==> src/rtl/muldiv_seq_pkg.sv <==
// rtl/muldiv_seq_pkg.sv - RV32M funct3/opcode encodings and operand sign helpers
package muldiv_seq_pkg;

  // R-type arithmetic opcode; funct7=0000001 marks an M-extension op
  localparam logic [6:0] OPC_ARI_RTYPE = 7'b0110011;
  localparam logic [6:0] FNC7_MULDIV   = 7'b0000001;

  localparam logic [2:0] FNC_MUL    = 3'd0;
  localparam logic [2:0] FNC_MULH   = 3'd1;
  localparam logic [2:0] FNC_MULHSU = 3'd2;
  localparam logic [2:0] FNC_MULHU  = 3'd3;
  localparam logic [2:0] FNC_DIV    = 3'd4;
  localparam logic [2:0] FNC_DIVU   = 3'd5;
  localparam logic [2:0] FNC_REM    = 3'd6;
  localparam logic [2:0] FNC_REMU   = 3'd7;

  // rs1 is a signed operand for every op except the fully unsigned ones
  function automatic logic signed_a(input logic [2:0] funct);
    return (funct != FNC_MULHU) && (funct != FNC_DIVU) && (funct != FNC_REMU);
  endfunction

  // rs2 is signed only for MUL, MULH, DIV and REM
  function automatic logic signed_b(input logic [2:0] funct);
    return (funct == FNC_MUL) || (funct == FNC_MULH) ||
           (funct == FNC_DIV) || (funct == FNC_REM);
  endfunction

endpackage

==> src/rtl/muldiv_seq.sv <==
// rtl/muldiv_seq.sv - iterative RV32M shift-add multiply / restoring divide sequencer
module muldiv_seq
  import muldiv_seq_pkg::*;
#(
  parameter int XLEN  = 32,
  parameter int CNT_W = 5
) (
  input  logic            clk,
  input  logic            rst_n,
  input  logic            req_valid,
  output logic            req_ready,
  input  logic [2:0]      req_funct,
  input  logic [XLEN-1:0] req_a,
  input  logic [XLEN-1:0] req_b,
  input  logic            kill,
  output logic            busy,
  output logic            resp_valid,
  input  logic            resp_ready,
  output logic [XLEN-1:0] resp_result
);

  localparam logic [2:0] S_IDLE = 3'd0;
  localparam logic [2:0] S_PREP = 3'd1;
  localparam logic [2:0] S_CALC = 3'd2;
  localparam logic [2:0] S_FIX  = 3'd3;
  localparam logic [2:0] S_DONE = 3'd4;

  localparam logic [CNT_W-1:0] LAST_ITER = CNT_W'(XLEN - 1);
  localparam logic [XLEN-1:0]  MIN_NEG   = {1'b1, {(XLEN-1){1'b0}}};

  logic [2:0]        state;
  logic [2:0]        funct;
  logic [XLEN-1:0]   mag_a;
  logic [XLEN-1:0]   mag_b;
  logic              sign_a;
  logic              sign_b;
  logic [2*XLEN-1:0] acc;
  logic [CNT_W-1:0]  cnt;

  logic              is_div;
  logic              in_sign_a, in_sign_b;
  logic [XLEN-1:0]   in_mag_a, in_mag_b;
  logic [XLEN:0]     mul_sum;
  logic [2*XLEN:0]   div_shift;
  logic [XLEN:0]     div_diff;
  logic [2*XLEN-1:0] calc_next;
  logic [2*XLEN-1:0] prod_fix;
  logic [XLEN-1:0]   quo_fix, rem_fix;
  logic [XLEN-1:0]   fix_result;
  logic              div_zero, div_ovf;
  logic [XLEN-1:0]   a_orig;
  logic [XLEN-1:0]   special_result;

  assign is_div     = funct[2];
  assign req_ready  = (state == S_IDLE);
  assign busy       = (state != S_IDLE);
  assign resp_valid = (state == S_DONE);

  // Operand magnitudes and signs captured at accept
  always_comb begin
    in_sign_a = signed_a(req_funct) & req_a[XLEN-1];
    in_sign_b = signed_b(req_funct) & req_b[XLEN-1];
    in_mag_a  = in_sign_a ? -req_a : req_a;
    in_mag_b  = in_sign_b ? -req_b : req_b;
  end

  // One CALC iteration: multiply adds into the upper half then shifts right,
  // divide shifts {rem,quo} left and commits the trial subtraction if it fits
  always_comb begin
    mul_sum   = {1'b0, acc[2*XLEN-1:XLEN]} + (acc[0] ? {1'b0, mag_b} : {(XLEN+1){1'b0}});
    div_shift = {acc, 1'b0};
    div_diff  = div_shift[2*XLEN:XLEN] - {1'b0, mag_b};
    if (is_div) begin
      if (div_diff[XLEN]) calc_next = div_shift[2*XLEN-1:0];
      else                calc_next = {div_diff[XLEN-1:0], div_shift[XLEN-1:1], 1'b1};
    end else begin
      calc_next = {mul_sum, acc[XLEN-1:1]};
    end
  end

  // Sign correction and result selection for the FIX cycle
  always_comb begin
    prod_fix = (sign_a ^ sign_b) ? -acc : acc;
    quo_fix  = (sign_a ^ sign_b) ? -acc[XLEN-1:0] : acc[XLEN-1:0];
    rem_fix  = sign_a ? -acc[2*XLEN-1:XLEN] : acc[2*XLEN-1:XLEN];
    if (!is_div) fix_result = (funct[1:0] == 2'd0) ? prod_fix[XLEN-1:0] : prod_fix[2*XLEN-1:XLEN];
    else         fix_result = funct[1] ? rem_fix : quo_fix;
  end

  // Divide-by-zero and signed-overflow short cuts resolved in PREP
  always_comb begin
    div_zero = is_div && (mag_b == '0);
    div_ovf  = is_div && !funct[0] && sign_a && sign_b &&
               (mag_a == MIN_NEG) && (mag_b == XLEN'(1));
    a_orig   = sign_a ? -mag_a : mag_a;
    if (div_zero) special_result = funct[1] ? a_orig : {XLEN{1'b1}};
    else          special_result = funct[1] ? {XLEN{1'b0}} : MIN_NEG;
  end

  // Control FSM and shared accumulator datapath; kill aborts any busy state
  always_ff @(posedge clk or negedge rst_n) begin
    if (!rst_n) begin
      state       <= S_IDLE;
      funct       <= '0;
      mag_a       <= '0;
      mag_b       <= '0;
      sign_a      <= 1'b0;
      sign_b      <= 1'b0;
      acc         <= '0;
      cnt         <= '0;
      resp_result <= '0;
    end else if (kill && (state != S_IDLE)) begin
      state <= S_IDLE;
    end else begin
      case (state)
        S_IDLE: begin
          if (req_valid && !kill) begin
            funct  <= req_funct;
            mag_a  <= in_mag_a;
            mag_b  <= in_mag_b;
            sign_a <= in_sign_a;
            sign_b <= in_sign_b;
            state  <= S_PREP;
          end
        end
        S_PREP: begin
          if (div_zero || div_ovf) begin
            resp_result <= special_result;
            state       <= S_DONE;
          end else begin
            acc   <= {{XLEN{1'b0}}, mag_a};
            cnt   <= '0;
            state <= S_CALC;
          end
        end
        S_CALC: begin
          acc <= calc_next;
          cnt <= cnt + 1'b1;
          if (cnt == LAST_ITER) state <= S_FIX;
        end
        S_FIX: begin
          resp_result <= fix_result;
          state       <= S_DONE;
        end
        S_DONE: begin
          if (resp_ready) state <= S_IDLE;
        end
        default: state <= S_IDLE;
      endcase
    end
  end

endmodule

==> config.mk <==
export PLATFORM = ihp-sg13g2
export DESIGN_NAME = muldiv_seq
export DESIGN_NICKNAME = d
export VERILOG_FILES = /design/src/rtl/muldiv_seq_pkg.sv /design/src/rtl/muldiv_seq.sv
export SDC_FILE = /design/constraint.sdc
export NUM_CORES = 1
export LEC_CHECK = 0
export BUFFER_PORTS_ARGS = -buffer_cell sg13g2_buf_2
export CORE_MARGIN = 18
export CORE_UTILIZATION = 45
export CTS_CLUSTER_DIAMETER = 200
export CTS_CLUSTER_SIZE = 4
export DETAILED_ROUTE_END_ITERATION = 10
export PLACE_DENSITY = 0.64
export SLEW_MARGIN = 20
export SYNTH_ARGS = -nofsm -noshare
export SYNTH_HDL_FRONTEND = slang
export SYNTH_SLANG_ARGS = --single-unit
==> constraint.sdc <==
create_clock -name clk -period 7.5 [get_ports clk]
set_input_delay 0.75 -clock clk [delete_from_list [all_inputs] [get_ports clk]]
set_output_delay 0.75 -clock clk [all_outputs]
set_load 0.01 [all_outputs]
==> results of run 1 <==
-- how the worst max path moves through the flow --
stage	startpoint	to	cells after the start
detailed placement	mag_b[0]	acc[33]	16
floorplan	req_b[1]	mag_b[31]	17
global placement	mag_b[0]	acc[36]	16
CTS	mag_b[0]	acc[38]	16
finish	mag_b[0]	acc[33]	16
global route	mag_b[0]	acc[38]	16
-- layout make-up --
cell class              instances  area [sq um]
clock inverters                13          70.8
fillers                      4304         36300
inverters                      99           541
repair buffers                359          2800
flip-flops and latches        173          8480
multi-input cells            1902         19100
clock buffers                  49          1500
-- metal layers --
layer | global-route usage (%) | vias to the layer above | routed length (um)
Metal5 | 0 | - | 83
Metal4 | 0.588 | 15 | 4960
Metal3 | 18.3 | 757 | 35300
Metal2 | 25.7 | 8039 | 35900
Metal1 | - | 8685 | -
-- layout by cell type, fill, tap and decap left out, types with 7 or more instances in the layout --
| cell type | count |
|---|---|
| mux2_1 | 13 |
| or4_1 | 20 |
| a21o_1 | 25 |
| nor2b_1 | 44 |
| xnor2_1 | 198 |
| nor2_1 | 211 |
| and3_1 | 9 |
| nor3_1 | 48 |
| buf_16 | 16 |
| nand2_1 | 286 |
| nand4_1 | 24 |
| inv_1 | 111 |
| buf_8 | 33 |
| xor2_1 | 86 |
| nand2b_1 | 42 |
| a22oi_1 | 77 |
| a221oi_1 | 47 |
| nor4_1 | 22 |
| or2_1 | 31 |
| nor4_2 | 9 |
| o21ai_1 | 331 |
| buf_1 | 253 |
| nand3_1 | 47 |
| nand3b_1 | 7 |
| a21oi_1 | 227 |
| and2_1 | 60 |
| buf_2 | 106 |
| dfrbpq_1 | 173 |
| or3_1 | 11 |
-- registers in the layout, summed over array words and instances, names as in the netlist --
| register | count |
|---|---|
| acc | 64 |
| cnt | 5 |
| funct | 3 |
| mag_a | 32 |
| mag_b | 32 |
| resp_result | 32 |
| sign_a | 1 |
| sign_b | 1 |
| state | 3 |
-- cell families (layout without fill, tap and decap cells) --
kind of cell    Yosys count  after routing  synth area share [%]
flops                   173            173                  27.0
buf+inv                 442            520                  12.3
mux                      13             13                 0.751
xor+xnor                284            284                  13.1
compound gates          711            711                  22.2
simple gates            894            894                  24.6
-- through the flow --
step / setup WS, ns / util, % / area [sq um] / power, mW
3_5_place_dp: 4.09 / 44.9 / 30900 / 4.70
3_3_place_gp: 4.20 / 44.9 / 30900 / 4.65
2_1_floorplan: 4.74 / - / 31400 / 4.15
5_1_grt: 3.73 / 47.2 / 32400 / 6.08
4_1_cts: 4.07 / 47.2 / 32400 / 5.68
6_report: 3.98 / 47.2 / 32400 / 5.71
-- where the power goes --
group,internal [mW],switching [mW]
sequential,1.70,0.297
combinational,1.05,1.70
clock,0.639,0.329
-- critical path: stages, from the launching register on --
cell	delay, ns
dfrbpq_1	0.28
nor2b_2	0.20
a221oi_1	0.12
a221oi_1	0.25
o21ai_1	0.30
o21ai_1	0.20
or4_1	0.15
o21ai_1	0.09
a221oi_1	0.41
or4_1	0.23
and4_2	0.24
buf_1	0.16
buf_1	0.19
buf_1	0.23
a21oi_1	0.12
xnor2_1	0.11
o21ai_1	0.09
==> metrics.yaml, run 1 <==
cts_max_level: 5
finalHoldViolCount: 0
layout.nets: 2656
maxCapViolations: 0
drc: 0
drt-vias-per-instance: 6.74
avgRoutedWirePerCell_um: 29.4
min-delay-start: "cnt[4]"
rows: 69
whs_ns: 0.283
cts_tree: "done"
post-synth-top-count-cell: "o21ai_1"
hold_depth: 2
fmax_ghz: 0.284
rr_startpoint: "mag_b[0]"
path_max_fanout: 8
ys_seq_area_share_pct: 27.0
rrSetupSlack_ns: 3.98
ys_warn_count: 1
die_w_um: 300
dpl.hpwl_mm: 62.4
grt_usage_pct: 10.9
netlist_area_sq_um: 31400
ctsHoldBuffers: 0
finalSetupViolCount: 0
ys_types: 41
core_area_sq_um: 68700
cts_setup_buffers: 0
hold_end: "cnt[4]"
avgSynthCellArea_sq_um: 12.5
fin_worst_skew_ns: 0.0229
hold_class: "reg -> reg"
drt_wl_total_mm: 76.3
grt_pass1_vias: 17000
tns_ns: 0
final_cells: 2595
synth_seq_cells: 173
yosysTopAreaCell: "dfrbpq_1"
antenna_found_initial: 0
insertion_delay_ns: 0.39
via_count: 17500
overflow: 0
path_class: "reg -> reg"
area_growth_pct: 3.33
die_y_um: 300
post-route-period-util_pct: 47.0
worstPathArrival_ns: 3.76
post-place-cells: 2533
taps: 0
cts.repair.resized: 0
initial_core_util_pct: 45.7
clkTransAtPathRegs_ns: 0.04
ant_nets: 0
rr_endpoint: "acc[33]"
reg2reg_depth: 16
grt_pass1_wl_mm: 116
synthTopCellsByCount: "331 x o21ai_1, 286 x nand2_1, 227 x a21oi_1, 221 x buf_1, 211 x nor2_1"
end_kind: "flop"
root_buffer: "buf_8"
globalplace.congestion: 0.507
synth.area.top_cells: "dfrbpq_1 27%, o21ai_1 9.6%, xnor2_1 9.2%"
cts_buffers: 49
final_layout_size_suffix_gt1_share_pct: 7.17
synth_nets: 2589
power_leakage_nw: 2400
cts_buffer_depth: 3
drv_fanout: 1
first_iter_violations: 1324
netlist_instances: 2517
antennaDiodeCount: 0
violations: "fanout limit"
power_density_nw_per_um2: 176
synth_top_area_share_pct: 27.0
slew_viol_final: 0
rsz0062_at_grt: "false"
status: "finished with violations"
cp.required_ns: 7.74
io_pins: 107
worst_pin_slew_ns: 0.553
slew_headroom_pct: 77.9
firstDrtPassIters: 5
port_buffers: 106
cp-start-kind: "flop"
layout_min_cycle_time_ns: 3.52
fp.dieArea_sq_um: 90100
cts.sinks: 173
grt_max_degree: 17
worst_ir_drop_vdd_v: 0.00376
synth_flop_cell: "dfrbpq_1"
(Power assumes the default switching activity.)
==> run 2, diff against run 1 <==
ABC_AREA = 1   (was not set)
PLACE_DENSITY = 0.67   (was 0.64)
clock period = 3.1 ns   (was 7.5 ns; I/O delays follow)
==> run 2 against run 1 <==
The flow finishes with violations (fanout limit, setup timing). Utilization up 9.6 points. Synthesized cell count up 2.5%. Final area up 13%. Die area down 6.2%. Critical path depth up 35. Combinational power rose to 3.4 times the previous value. Critical endpoint is now resp_result[31]. Highest routed layer unchanged.
==> metrics.yaml, run 2 <==
slew_headroom_pct: 82.5
grt_max_degree: 17
core_area_sq_um: 64300
cp.required_ns: 3.36
fillers: 3705
dpl.hpwl_mm: 62.4
drc: 0
port_buffers: 106
fin_worst_skew_ns: 0.0106
maxCapViolations: 0
path_class: "reg -> reg"
end_kind: "flop"
avgRoutedWirePerCell_um: 24.8
ys_types: 32
cts.sinks: 173
cts_buffers: 49
whs_ns: 0.124
synth_compound_area_share_pct: 22.3
drv_fanout: 1
layout_min_cycle_time_ns: 3.94
grt_usage_pct: 12.1
io_pins: 107
multi_input_area_sq_um: 17700
avgSynthCellArea_sq_um: 11.3
ctsHoldBuffers: 0
netlist_area_sq_um: 29200
grtUsagemetal2_pct: 29.2
globalplace.congestion: 0.516
top_register: "acc"
synth_comb_area_leader: "simple AND/OR/NAND/NOR gates"
netlist_instances: 2579
final_util_pct: 56.8
finalSetupViolCount: 103
antennaDiodeCount: 0
synth_flop_cell: "dfrbpq_1"
ys_seq_area_share_pct: 29.1
clkTransAtPathRegs_ns: 0.03
busiest_layer: "Metal2"
synth_top_area_share_pct: 29.1
violations: "fanout limit, setup timing"
cts_tree: "done"
antenna_found_initial: 0
max_stage_delay_ns: 0.19
seq_area_sq_um: 8480
rsz0062_at_grt: "true"
grt_pass1_vias: 18900
synthMuxAreaShare_pct: 0
largest_register_ffs: 64
final_layout_size_suffix_gt1_share_pct: 11.4
slew_viol_final: 0
ys_warn_count: 1
power_leakage_nw: 1940
insertion_delay_ns: 0.38
cts_max_level: 5
worstPathArrival_ns: 4.20
layout_common_cells: "652 x buf_1, 373 x nand2_1, 314 x o21ai_1, 301 x a21oi_1, 259 x nor2_1"
layout.nets: 3311
synthTopCellsByCount: "437 x nand2_1, 321 x a21oi_1, 314 x o21ai_1, 260 x nor2_1, 237 x inv_1"
fmax_ghz: 0.254
area_growth_pct: 25.1
synth.area.top_cells: "dfrbpq_1 29%, nand2_1 11%, a21oi_1 10%"
taps: 0
grt_use_metal3_pct: 19.3
via_count: 20000
tns_ns: -77.64
slowest_stage: "dfrbpq_2"
ant_nets: 0
worst_ir_drop_vdd_v: 0.0184
root_buffer: "buf_8"
yosys.area_share.simple_pct: 32.0
hold_class: "in -> reg"
die_y_um: 291
overflow: 0
drt_wl_total_mm: 80.5
fp.dieArea_sq_um: 84500
yosysTopAreaCell: "dfrbpq_1"
post-synth-top-count-cell: "nand2_1"
synth_seq_cells: 173
cts_buffer_depth: 3
grtUsagemetal4_pct: 0.870
power_density_nw_per_um2: 455
rows: 67
grt_pass1_wl_mm: 123
path_max_fanout: 7
firstDrtPassIters: 5
initial_core_util_pct: 45.4
first_iter_violations: 1422
die_w_um: 291
drt-vias-per-instance: 6.16
synth_xor_xnor_area_share_pct: 5.17
synth_nets: 2651
cp-start-kind: "flop"
setup_slack_ns: -0.840
worst_pin_slew_ns: 0.438
crit_top_cell: "nor2_2"
post-route-period-util_pct: 127
finalHoldViolCount: 0
final_common_cell: "buf_1"
status: "finished with violations"
## run 2: cell count changes after synthesis, sizes merged, moves of 24 or more
cell | previous run | this run
xnor2 | 198 | 73
nor3 | 54 | 84
nor2 | 213 | 293
nand3b | 7 | 31
buf | 343 | 210
inv | 99 | 255
and2 | 61 | 4
nand3 | 47 | 158
xor2 | 86 | 31
a21oi | 230 | 322
nand2 | 286 | 448
or2 | 31 | 0
a221oi | 47 | 7
a22oi | 77 | 30
## run 2: metrics by stage
stage	instances	power [mW]	setup WS (ns)	area, sq um
floorplan	2579	10.6	-0.272	29300
global placement	3030	13.1	-0.459	32600
detailed placement	3030	13.3	-0.574	32600
CTS	3230	15.9	-0.566	35400
global route	3250	17.8	-1.17	36500
finish	3250	16.6	-0.840	36500
## run 2: report_power, final
| part | internal [mW] | total [mW] | switching [mW] |
|---|---|---|---|
| clock network | 1.55 | 2.36 | 0.817 |
| registers | 4.32 | 4.97 | 0.647 |
| logic | 3.67 | 9.27 | 5.61 |
## run 2: layout make-up
class | count | area share (%)
Clock inverter | 13 | 0.194
Multi-Input combinational cell | 1941 | 48.6
Inverter | 255 | 4.01
Sequential cell | 173 | 23.2
Timing Repair Buffer | 819 | 19.9
Clock buffer | 49 | 4.12
## run 2: cell families after synthesis
kind of cell | count (synthesis)
and+or+nand+nor | 1141
buffers and inverters | 465
xor gates and xnor gates | 104
DFF | 173
AOI/OAI and AO/OA | 696
## run 2: timing repair
| item | in CTS | in global routing |
|---|---|---|
| setup buffers | 138 | 53 |
| pin swaps | 8 | 40 |
| setup endpoints to repair | 103 | 109 |
| resized for setup | 41 | 122 |
## run 2: path summary, 6_finish.rpt
path                                    to  slack, ns  cells past startpoint       startpoint
min in group asynchronous        mag_a[25]       0.24                      1            rst_n
max reg2reg                resp_result[31]      -0.84                     51         mag_a[1]
max in group asynchronous          acc[46]       1.85                      5            rst_n
max                        resp_result[31]      -0.84                     51         mag_a[1]
min                              mag_a[31]       0.12                      3        req_a[31]
min reg2reg                resp_result[16]       0.29                      2  resp_result[16]
## run 2: per-layer routing
layer	routed length, um	share of wire, %	up-vias
Metal4	6270	7.8	25
Metal5	316	0.39	-
Metal3	35200	44	955
Metal1	-	-	9933
Metal2	38700	48	9114
## run 2: critical path: cells and delay by family, from the launching register on
kind / cells / cell delay (ns)
compound gates: 1 / 0.06
flops: 1 / 0.19
simple gates: 31 / 2.40
buf+inv: 19 / 1.16
==> run 3, diff against run 2 <==
ABC_CLOCK_PERIOD_IN_PS = 3100   (was not set)
SKIP_LAST_GASP = 1   (was not set)
==> run 3 against run 2 <==
The flow still finishes with violations (fanout limit, setup timing). Sequential power barely moved. Hold slack hardly changed. Utilization shrank 0.32 points. Via count shrank 0.13%. Critical endpoint is now resp_result[17]. Largest cell class unchanged. Highest routed layer unchanged.
==> metrics.yaml, run 3 (same netlist as run 2, synthesis figures left out) <==
max_stage_delay_ns: 0.21
cts_buffers: 49
root_buffer: "buf_8"
avgRoutedWirePerCell_um: 24.7
crit_top_cell: "buf_1"
slowest_stage: "o21ai_1"
rows: 67
post-place-cells: 3030
violations: "fanout limit, setup timing"
drc: 0
cts.sinks: 173
cts_max_level: 5
taps: 0
layout.nets: 3306
whs_ns: 0.124
insertion_delay_ns: 0.38
clkTransAtPathRegs_ns: 0.03
hold_class: "in -> reg"
fin_area_sq_um: 36300
layout_min_cycle_time_ns: 3.96
io_pins: 107
layout_common_cells: "650 x buf_1, 380 x nand2_1, 314 x o21ai_1, 300 x a21oi_1, 259 x nor2_1"
grt_pass1_vias: 18900
area_growth_pct: 24.4
fmax_ghz: 0.252
overflow: 0
firstDrtPassIters: 5
final_cells: 3245
drt_wl_total_mm: 80.3
post-route-period-util_pct: 128
via_count: 20000
rsz0062_at_grt: "true"
core_area_sq_um: 64300
drt-vias-per-instance: 6.16
dpl_cell_area_sq_um: 32600
power_density_nw_per_um2: 454
slew_headroom_pct: 82.4
port_buffers: 106
cp-start-kind: "flop"
worstPathArrival_ns: 4.22
initial_core_util_pct: 45.4
status: "finished with violations"
fin_worst_skew_ns: 0.0105
ant_nets: 0
globalplace.congestion: 0.516
largest_register_ffs: 64
antennaDiodeCount: 0
drv_fanout: 1
fp.dieArea_sq_um: 84500
slew_viol_final: 0
end_kind: "flop"
die_y_um: 291
cts_buffer_depth: 3
design_power_total_mw: 16.5
die_w_um: 291
finalHoldViolCount: 0
power_leakage_nw: 1940
path_class: "reg -> reg"
cp.required_ns: 3.36
path_max_fanout: 2
maxCapViolations: 0
top_register: "acc"
antenna_found_initial: 0
grt_usage_pct: 12.1
cts_tree: "done"
first_iter_violations: 1416
worst_pin_slew_ns: 0.442
final_layout_size_suffix_gt1_share_pct: 11.1
final_common_cell: "buf_1"
ctsHoldBuffers: 0
grt_max_degree: 17
finalSetupViolCount: 103
worst_ir_drop_vdd_v: 0.0183
grt_pass1_wl_mm: 123
setup_slack_ns: -0.865
dpl.hpwl_mm: 62.4
pre_cts_ws_ns: -0.574
run 3: layer usage:
metal | global-route usage (%) | wire length, um
Metal4 | 0.870 | 6080
Metal5 | 0.130 | 339
Metal3 | 19.3 | 35100
Metal2 | 29.2 | 38700
run 3: stage by stage:
stage	setup TNS (ns)	utilization (%)
after global routing	-110.83	56.4
after floorplan	-23.20	-
final	-76.44	56.4
after detailed placement	-52.20	50.6
after CTS	-52.89	54.8
after global placement	-39.61	50.6
run 3: power by group:
| part | internal, mW | total (mW) | switching [mW] |
|---|---|---|---|
| sequential | 4.32 | 4.96 | 0.642 |
| clock | 1.55 | 2.36 | 0.815 |
| combinational | 3.56 | 9.14 | 5.58 |
| total | 9.43 | 16.5 | 7.03 |
run 3: final timing paths:
| kind | from | end | slack [ns] | depth (start not counted) |
|---|---|---|---|---|
| max in group asynchronous | rst_n | acc[46] | 1.85 | 5 |
| max | mag_a[1] | resp_result[17] | -0.86 | 50 |
| min in group asynchronous | rst_n | mag_a[25] | 0.24 | 1 |
| max reg2reg | mag_a[1] | resp_result[17] | -0.86 | 50 |
| min reg2reg | resp_result[16] | resp_result[16] | 0.28 | 2 |
| min | req_a[31] | mag_a[31] | 0.12 | 3 |
run 3: repair_timing:
| action | 4_1_cts | 5_1_grt |
|---|---|---|
| resized for setup | 21 | 128 |
| setup endpoints to repair | 103 | 109 |
| setup buffers | 138 | 49 |
| pin swaps | 4 | 46 |
run 3: cell type report:
type                            instances  area [sq um]
Clock buffer                           49          1500
Clock inverter                         13          70.8
Inverter                              255          1440
Multi-Input combinational cell       1941         17700
Timing Repair Buffer                  814          7100
Fill cell                            3736         28000
Sequential cell                       173          8480
run 3: worst max-delay path: cells and delay by family, from the launching register on:
| family | cells | cell delay, ns |
|---|---|---|
| buffers and inverters | 32 | 2.08 |
| AND/OR/NAND/NOR | 15 | 1.13 |
| AO/OA/AOI/OAI | 3 | 0.41 |
| flip-flops | 1 | 0.19 |
